<file path="src/rtl/bcd2bin_16.sv">
// Sequential BCD-to-binary converter (reverse double-dabble).
// One shift/adjust iteration per clock, BW iterations per conversion.
module bcd2bin_16 #(
  parameter int NDIG = 4,
  parameter int BW   = 14
) (
  input  logic              clk,
  input  logic              reset,
  input  logic              en,
  input  logic [4*NDIG-1:0] bcd_in,
  output logic [BW-1:0]     bin_out,
  output logic              rdy,
  output logic              busy,
  output logic              err
);

  localparam int SW = 4*NDIG + BW;
  localparam int CW = $clog2(BW+1);
  localparam logic [CW-1:0] LAST = CW'(BW-1);

  typedef enum logic [1:0] {
    IDLE,
    SHIFT,
    DONE
  } state_e;

  state_e          state_q, state_d;
  logic [SW-1:0]   sr_q, sr_d;
  logic [SW-1:0]   sr_sh, sr_adj;
  logic [CW-1:0]   cnt_q, cnt_d;
  logic [BW-1:0]   bin_q, bin_d;
  logic            err_q, err_d;
  logic            bad_q, bad_d;
  logic            digit_bad;
  logic [3:0]      nib;

  always_comb begin
    digit_bad = 1'b0;
    for (int i = 0; i < NDIG; i++) begin
      if (bcd_in[4*i +: 4] > 4'd9) digit_bad = 1'b1;
    end
  end

  // Shift first, then fix up every upper-field nibble that landed >= 8.
  always_comb begin
    sr_sh  = sr_q >> 1;
    sr_adj = sr_sh;
    nib    = 4'd0;
    for (int i = 0; i < NDIG; i++) begin
      nib = sr_sh[BW + 4*i +: 4];
      if (nib >= 4'd8) sr_adj[BW + 4*i +: 4] = nib - 4'd3;
    end
  end

  always_comb begin
    state_d = state_q;
    sr_d    = sr_q;
    cnt_d   = cnt_q;
    bin_d   = bin_q;
    err_d   = err_q;
    bad_d   = bad_q;
    unique case (state_q)
      IDLE, DONE: begin
        if (en) begin
          state_d = SHIFT;
          err_d   = 1'b0;
          bad_d   = digit_bad;
          // Bad input takes a single pass through SHIFT.
          if (digit_bad) begin
            sr_d  = '0;
            cnt_d = LAST;
          end else begin
            sr_d  = {bcd_in, {BW{1'b0}}};
            cnt_d = '0;
          end
        end
      end
      SHIFT: begin
        sr_d  = sr_adj;
        cnt_d = cnt_q + 1'b1;
        if (cnt_q == LAST) begin
          state_d = DONE;
          bin_d   = bad_q ? '0 : sr_adj[BW-1:0];
          err_d   = bad_q;
          bad_d   = 1'b0;
        end
      end
      default: state_d = IDLE;
    endcase
  end

  always_ff @(posedge clk) begin
    if (reset) begin
      state_q <= IDLE;
      sr_q    <= '0;
      cnt_q   <= '0;
      bin_q   <= '0;
      err_q   <= 1'b0;
      bad_q   <= 1'b0;
    end else begin
      state_q <= state_d;
      sr_q    <= sr_d;
      cnt_q   <= cnt_d;
      bin_q   <= bin_d;
      err_q   <= err_d;
      bad_q   <= bad_d;
      if (state_q == SHIFT && cnt_q == LAST && !bad_q)
        assert (sr_adj[SW-1:BW] == '0);
    end
  end

  assign bin_out = bin_q;
  assign err     = err_q;
  assign rdy     = (state_q == DONE);
  assign busy    = (state_q == SHIFT);

endmodule

</file>
<file path="config.mk">
export PLATFORM = ihp-sg13g2
export DESIGN_NAME = bcd2bin_16
export DESIGN_NICKNAME = d
export VERILOG_FILES = /design/src/rtl/bcd2bin_16.sv
export SDC_FILE = /design/constraint.sdc
export NUM_CORES = 1
export LEC_CHECK = 0
export BUFFER_PORTS_ARGS = -buffer_cell sg13g2_buf_4
export CORE_UTILIZATION = 60
export DETAILED_ROUTE_END_ITERATION = 7
export PLACE_DENSITY = 0.93
export SLEW_MARGIN = 40
export SYNTH_ARGS = -nofsm -noshare
export SYNTH_HDL_FRONTEND = slang
export SYNTH_SLANG_ARGS = --single-unit
</file>
<file path="constraint.sdc">
create_clock -name clk -period 1.9 [get_ports clk]
set_input_delay 0.475 -clock clk [delete_from_list [all_inputs] [get_ports clk]]
set_output_delay 0.475 -clock clk [all_outputs]
set_load 0.005 [all_outputs]
</file>
==> flow_metrics.tcl, run 1 <==
set metrics [dict create \
    status "finished, final reports clean" \
    drtIter0Drc 162 \
    cts_setup_buffers 0 \
    clk_transition_reported_paths_ns 0.05 \
    die_w_um 123 \
    p_per_area_nw_per_um2 364 \
    critPathBufInv 3 \
    wl_metal4_um 509 \
    clk_latency_ns 0.23 \
    drive_gt1_frac 0.134 \
    finalWirelength_um 8700 \
    root_buffer "buf_4" \
    worstMarginPinSlew_ns 0.288 \
    die_h_um 123 \
    setup_tns_ns 0 \
    fin_hold_ws_ns 0.299 \
    crit_path_start_kind "flop" \
    cts_tree "done" \
    n_tap_cell 0 \
    seq_area_frac_synth 0.533 \
    dieArea_um2 15200 \
    cpPeakStageDelay_ns 0.30 \
    critical-path-top-delay-family "buffers and inverters" \
    p_total_w 0.00208 \
    cts_resized 0 \
    power_frac_clock 0.197 \
    clock.fmax_mhz 648 \
    rsz0062_at_grt "false" \
    post-route-min-period_ns 1.54 \
    p_int_w 0.00173 \
    most-common-layout-cells "51 x dfrbpq_1, 51 x tiehi, 45 x a21oi_1, 45 x buf_4" \
    worst_ir_drop_vdd_mv 2.10 \
    post-place-ws_ns 0.350 \
    p_leak_nw 156 \
    period_share 0.813 \
    final_core_util 0.749 \
    htreeDepth 3 \
    hpwl_um 6860 \
    clock_path_buffers 2 \
    cp_max_fo 8 \
    grt_pass1_wl_um 13900 \
    wl_metal3_um 3260 \
    cp.arrival_ns 1.07 \
    grt.overflow.total 0 \
    switching_power_w 0.000349 \
    timing.slew.headroom 0.885 \
    vias 2285 \
    hold_viol 0 \
    initial_core_util 0.614 \
    seq_power_share 0.721 \
    clock_skew_ns 0.00381 \
    routed_via_density 6.01 \
    clock-sinks 51 \
    crit_required_ns 1.42 \
    finalWeightedCongestion 0.484 \
    coreArea_um2 7640 \
    diodes 0 \
    grt_pass1_vias 2216 \
    synthCells 274 \
    drc_errors 0 \
    antenna_found_initial 0 \
    ctsHoldBuffers 0 \
    worstPathCellList "nand2b_1, inv_4, buf_1, buf_4" \
    grt_util_all_layers 0.0798 \
    drtAntennaViolNets 0 \
    fillers 321 \
    metal2_length_um 4920 \
    synth_seq_cells 51 \
    cts_buffers 9 \
    drv_slew 0 \
    synthToLayoutAreaGrowth_pct 22.0 \
    worstSetupEndpointType "output port" \
    grt_max_degree 9 \
    hold_path_class "reg -> reg" \
    power_frac_comb 0.082 \
    drv_cap 0 \
    nets 396 \
    cp_slowest_cell "dfrbpq_1" \
    syn_avg_cell_area_um2 17.1 \
    wl_per_cell_um 22.9 \
    drv_fanout 0 \
    netSwitchingFraction 0.168 \
    finalWorstSetupSlack_ns 0.356 \
    finalSetupViolCount 0 \
    yosysWarnings 1 \
    io_pins 36 \
    syn_area_um2 4690 \
    num_rows 23 \
    synthDistinctLibCells 28 \
    portBuffers 35 \
    dr.pass1.iters 4 \
    path_class "reg -> out" \
]
## registers in the layout, summed over array words and instances, names as in the netlist
register,cells
sr_q,29
bin_out,14
cnt_q,4
state_q,2
bad_q,1
err,1
## power by group through the flow
stage          Combinational [W]  Clock [W]  Sequential (W)
2_1_floorplan           0.000110          0         0.00151
3_3_place_gp            0.000159          0         0.00152
3_5_place_dp            0.000166          0         0.00152
4_1_cts                 0.000167   0.000424         0.00150
5_1_grt                 0.000187   0.000458         0.00150
6_report                0.000171   0.000409         0.00150
## layer usage
| metal | up-vias | track usage | part of all wire |
|---|---|---|---|
| Metal3 | 87 | 0.102 | 0.37 |
| Metal4 | 3 | 0.00308 | 0.058 |
| Metal1 | 1178 | - | - |
| Metal5 | - | 0 | 0.0023 |
| Metal2 | 1017 | 0.233 | 0.56 |
## per-stage QoR
stage               std cells  area, um2
global placement          366       5560
floorplan                 324       5050
detailed placement        366       5560
finish                    380       5720
global route              380       5720
CTS                       380       5720
## synth_stat cells (all sizes together)
master / number / area share
a21oi: 45 / 0.087
a221oi: 7 / 0.022
a22oi: 18 / 0.042
and2: 5 / 0.0097
and3: 1 / 0.0027
and4: 5 / 0.015
buf: 20 / 0.044
dfrbpq: 51 / 0.53
inv: 11 / 0.014
mux2: 6 / 0.023
nand2: 23 / 0.036
nand2b: 5 / 0.0097
nand3: 14 / 0.027
nand3b: 16 / 0.043
nand4: 4 / 0.0093
nor2: 19 / 0.030
nor2b: 3 / 0.0066
nor3: 5 / 0.0097
nor4: 4 / 0.0093
o21ai: 8 / 0.015
tiehi: 1 / 0.0015
xnor2: 1 / 0.0031
xor2: 2 / 0.0062
## worst reg2reg max path, stage by stage (launching register included)
cell      delay, ns
dfrbpq_1       0.30
nand2b_1       0.16
inv_4          0.05
buf_1          0.19
nor2_2         0.08
buf_1          0.16
buf_1          0.15
a21oi_1        0.13
a21oi_1        0.09
## cell families (layout without fill, tap and decap cells)
kind of cell    Yosys count  after routing  synth area share
simple gates            104            104             0.209
compound gates           78             78             0.166
flops                    51             51             0.533
buf+inv                  31             87            0.0581
mux                       6              6            0.0232
xor+xnor                  3              3           0.00929
other cells               1             51           0.00155
## cell type report
class	count	area [um2]	area share
clock buffer	9	131	0.0228
inverter	11	65.3	0.0114
timing repair buffer	62	717	0.125
sequential	51	2500	0.437
tie	51	370	0.0647
multi-input combinational	191	1910	0.334
clock inverter	5	27.2	0.00476
## worst paths after layout
path	start	end	cells past startpoint	slack (ns)
worst max register to register	state_q[0]	cnt_q[0]	8	0.48
worst min-delay path	bin_out[8]	bin_out[8]	2	0.30
worst max-delay path	state_q[0]	busy	4	0.36
worst min register to register	bin_out[8]	bin_out[8]	2	0.30
(Power assumes the default switching activity.)
==> run 2, diff against run 1 <==
- CORE_UTILIZATION: 60 -> 57
- PLACE_DENSITY: 0.93 -> 0.89
- clock period: 1.9 -> 1.45 ns (I/O delays scaled with it)
==> run 2 against run 1 <==
  * Sequential share of layout area decreased by 0.40 points
  * Worst hold slack worse by 0.037 ns
  * Largest power group unchanged
  * Setup slack got worse by 0.20 ns
  * First-iteration DRC count decreased by 4.9%
  * Wire length is 2.3% lower
  * Critical path depth unchanged
  * Die area up 3.8%
  * Critical path type unchanged
  * Via count is 2.2% lower
  * Combinational power up 33%
  * Register-to-register slack got worse by 0.30 ns
==> flow_metrics.tcl, run 2 (synthesis gave the netlist of run 1 again) <==
set metrics [dict create \
    status "finished, final reports clean" \
    clock_skew_ns 0.00629 \
    fin_hold_ws_ns 0.261 \
    post-route-min-period_ns 1.29 \
    cts_buffers 9 \
    finalWirelength_um 8500 \
    grt_pass1_wl_um 13800 \
    drv_slew 0 \
    drv_fanout 0 \
    most-common-layout-cells "51 x dfrbpq_1, 51 x tiehi, 46 x buf_4" \
    finalWeightedCongestion 0.487 \
    path_class "reg -> out" \
    hold_viol 0 \
    portBuffers 35 \
    clock.fmax_mhz 773 \
    dieArea_um2 15800 \
    n_tap_cell 0 \
    antenna_found_initial 0 \
    dp.cells 372 \
    rsz0062_at_grt "false" \
    hpwl_um 6700 \
    multi_input_area_um2 1910 \
    nets 402 \
    drtIter0Drc 154 \
    drv_cap 0 \
    dr.pass1.iters 4 \
    grt_max_degree 9 \
    largest_register "sr_q" \
    timing.slew.headroom 0.896 \
    largest_reg_flops 29 \
    htreeDepth 3 \
    metal2_length_um 4850 \
    p_per_area_nw_per_um2 474 \
    post-place-ws_ns 0.101 \
    worst_ir_drop_vdd_mv 4.73 \
    wl_per_cell_um 22.0 \
    finalWorstSetupSlack_ns 0.157 \
    root_buffer "buf_4" \
    worstMarginPinSlew_ns 0.262 \
    crit_required_ns 1.09 \
    drc_errors 0 \
    clk_transition_reported_paths_ns 0.05 \
    cts_resized 0 \
    io_pins 36 \
    period_share 0.892 \
    hold_path_class "in -> reg" \
    die_w_um 126 \
    cts_setup_buffers 0 \
    cp_max_fo 8 \
    fin_cells 386 \
    wl_metal4_um 297 \
    vias 2234 \
    die_h_um 126 \
    clock_path_buffers 2 \
    crit_path_start_kind "flop" \
    p_total_w 0.00273 \
    num_rows 23 \
    cts_tree "done" \
    wl_metal3_um 3350 \
    coreArea_um2 7850 \
    ff_latch_area_um2 2500 \
    grt.overflow.total 0 \
    drive_gt1_frac 0.137 \
    fillers 347 \
    synthToLayoutAreaGrowth_pct 23.1 \
    setup_tns_ns 0 \
    finalSetupViolCount 0 \
    cp.arrival_ns 0.93 \
    diodes 0 \
    grt_util_all_layers 0.0785 \
    grt_pass1_vias 2310 \
    initial_core_util 0.597 \
    clock-sinks 51 \
    worstSetupEndpointType "output port" \
    p_leak_nw 162 \
    clk_latency_ns 0.23 \
    ctsHoldBuffers 0 \
    drtAntennaViolNets 0 \
    routed_via_density 5.79 \
]
-- run 2: cell count changes in the layout (fill, tap and decap cells not counted) --
cell | previous run | this run
buf_1 | 23 | 27
buf_2 | 3 | 4
buf_4 | 45 | 46
-- run 2: cell type report --
class                   instances  area share
clock buffers                   9      0.0226
clock inverters                 5     0.00472
inverters                      11      0.0113
multi-input cells             191       0.331
flip-flops and latches         51       0.433
tie cells                      51      0.0642
repair buffers                 68       0.133
-- run 2: metrics by stage --
step                cell area (um2)  utilization
finish                         5770        0.735
global route                   5770        0.735
CTS                            5770        0.735
detailed placement             5610        0.715
global placement               5610        0.715
floorplan                      5050            -
-- run 2: where the power goes --
group	switching [W]	internal, W
Sequential	0.0000243	0.00194
Combinational	0.000132	0.0000957
Clock	0.000304	0.000239
Total	0.000460	0.00227
-- run 2: critical path, stage by stage (launching register included) --
cell and delay (ns):
dfrbpq_1 0.18, nand2b_1 0.12, inv_4 0.07, buf_1 0.18, buf_4 0.15
-- run 2: path summary, 6_finish.rpt --
path	from	endpoint	slack [ns]	cells after the start
setup / recovery	state_q[1]	busy	0.16	4
hold / removal	reset	sr_q[15]	0.26	2
setup reg to reg	state_q[1]	sr_q[19]	0.18	7
hold reg to reg	bin_out[11]	bin_out[11]	0.30	2
-- run 2: layer usage --
layer / vias up / share of wire / global-route usage
Metal1: 1199 / - / -
Metal2: 972 / 0.57 / 0.217
Metal3: 63 / 0.39 / 0.110
Metal4: 0 / 0.035 / 0
Metal5: - / 0 / 0
==> run 3, diff against run 2 <==
- CORE_ASPECT_RATIO: default -> 0.8
==> run 3 against run 2 <==
  * Clock-buffer cell count did not move
  * Maximum frequency fell by 4.0%
  * Critical endpoint is now sr_q[16]
  * Largest power group unchanged
  * Sequential power barely moved
  * Combinational power rose by 3%
  * Setup slack got worse by 0.054 ns
==> flow_metrics.tcl, run 3 (synthesis gave the netlist of run 1 again) <==
set metrics [dict create \
    die_h_um 116 \
    crit_required_ns 1.54 \
    top_usage_layer "Metal2" \
    finalWeightedCongestion 0.491 \
    vias 2268 \
    period_share 0.929 \
    synthToLayoutAreaGrowth_pct 23.0 \
    worst_ir_drop_vdd_mv 4.16 \
    fin_cells 385 \
    holdPathStages 2 \
    fillers 376 \
    largest_register "sr_q" \
    crit_start "state_q[1]" \
    reg2reg_depth 6 \
    drv_slew 0 \
    p_per_area_nw_per_um2 476 \
    drv_fanout 0 \
    largest_reg_flops 29 \
    n_tap_cell 0 \
    post-route-min-period_ns 1.35 \
    cts_buffers 9 \
    finalWirelength_um 8770 \
    timing.slew.headroom 0.913 \
    use_metal3 0.123 \
    min_from "reset" \
    crit_path_start_kind "flop" \
    rr_startpoint "state_q[1]" \
    clock-sinks 51 \
    antenna_found_initial 0 \
    clock.fmax_mhz 742 \
    setup_tns_ns 0 \
    holdPathEnd "sr_q[27]" \
    io_pins 36 \
    p_leak_nw 170 \
    drv_cap 0 \
    hold_path_class "in -> reg" \
    cts_tree "done" \
    grtUsagemetal4 0.00541 \
    clock_skew_ns 0.00550 \
    drtIter0Drc 196 \
    placed_area_um2 5600 \
    htreeDepth 3 \
    die_w_um 136 \
    ctsHoldBuffers 0 \
    path_class "reg -> reg" \
    worstReg2RegEnd "sr_q[16]" \
    portBuffers 35 \
    num_rows 21 \
    use_metal2 0.196 \
    dp.cells 371 \
    nets 401 \
    worstSetupEndpointType "flop" \
    rrSetupSlack_ns 0.10 \
    clk_latency_ns 0.24 \
    cp_max_fo 8 \
    coreArea_um2 8000 \
    hold_viol 0 \
    diodes 0 \
    final_core_util 0.720 \
    root_buffer "buf_4" \
    routed_via_density 5.89 \
    dr.pass1.iters 4 \
    grt.overflow.total 0 \
    rsz0062_at_grt "false" \
    grt_max_degree 9 \
    worstMarginPinSlew_ns 0.217 \
    wl_per_cell_um 22.8 \
    dieArea_um2 15800 \
    drive_gt1_frac 0.138 \
    clock_path_buffers 2 \
    grt_util_all_layers 0.0792 \
    grt_pass1_vias 2313 \
    clk_transition_reported_paths_ns 0.05 \
    cts_setup_buffers 0 \
    grt_pass1_wl_um 14200 \
    most-common-layout-cells "51 x dfrbpq_1, 51 x tiehi, 46 x buf_4" \
    finalSetupViolCount 0 \
    drc_errors 0 \
    drtAntennaViolNets 0 \
    hpwl_um 6900 \
    status "finished, final reports clean" \
    initial_core_util 0.586 \
    fin_area_um2 5760 \
    cp.arrival_ns 1.44 \
]
-- run 3: cell count changes in the layout (fill, tap and decap cells not counted) --
cell	before	now
buf_1	27	26
-- run 3: power breakdown --
group / switching, W / internal [W]
registers: 0.0000276 / 0.00194
clock network: 0.000302 / 0.000239
logic: 0.000135 / 0.0000973
total: 0.000465 / 0.00228
-- run 3: worst max-delay path: stages, from the launching register on --
cell	delay (ns)
dfrbpq_1	0.25
nand2b_1	0.13
buf_1	0.20
buf_2	0.17
and3_1	0.15
nand4_1	0.15
a221oi_1	0.15
-- run 3: area by class of cell --
class | instances | area [um2] | share of cell area
Multi-Input combinational cell | 191 | 1910 | 0.331
Inverter | 11 | 65.3 | 0.0113
Clock buffer | 9 | 131 | 0.0227
Timing Repair Buffer | 67 | 762 | 0.132
Tie cell | 51 | 370 | 0.0642
Clock inverter | 5 | 27.2 | 0.00472
Sequential cell | 51 | 2500 | 0.434
-- run 3: through the flow --
step	setup slack, ns	hold slack [ns]	power (W)
after global routing	0.00486	0.255	0.00282
final	0.102	0.272	0.00274
after CTS	0.0564	0.261	0.00275
after floorplan	0.350	0.274	0.00213
after global placement	0.152	0.285	0.00221
after detailed placement	0.0559	0.286	0.00222
-- run 3: routing by layer --
metal   part of all wire  wire length [um]
Metal2              0.52              4560
Metal3              0.42              3700
Metal4             0.058               508
Metal5                 0                 0
-- run 3: worst max path at each step --
stage                     endpoint  depth (start not counted)  slack (ns)
after global placement       bad_q                          6        0.15
final                     sr_q[16]                          6        0.10
after CTS                     busy                          4        0.06
after global routing      sr_q[16]                          6       0.005
after detailed placement  cnt_q[3]                          6        0.06
after floorplan           sr_q[21]                          6        0.35
-- run 3: timing repair --
action                                 in CTS  in global routing
gates resized for setup                     0                  1
setup endpoints to repair                   0                  1
endpoints found under the hold margin       0                  0
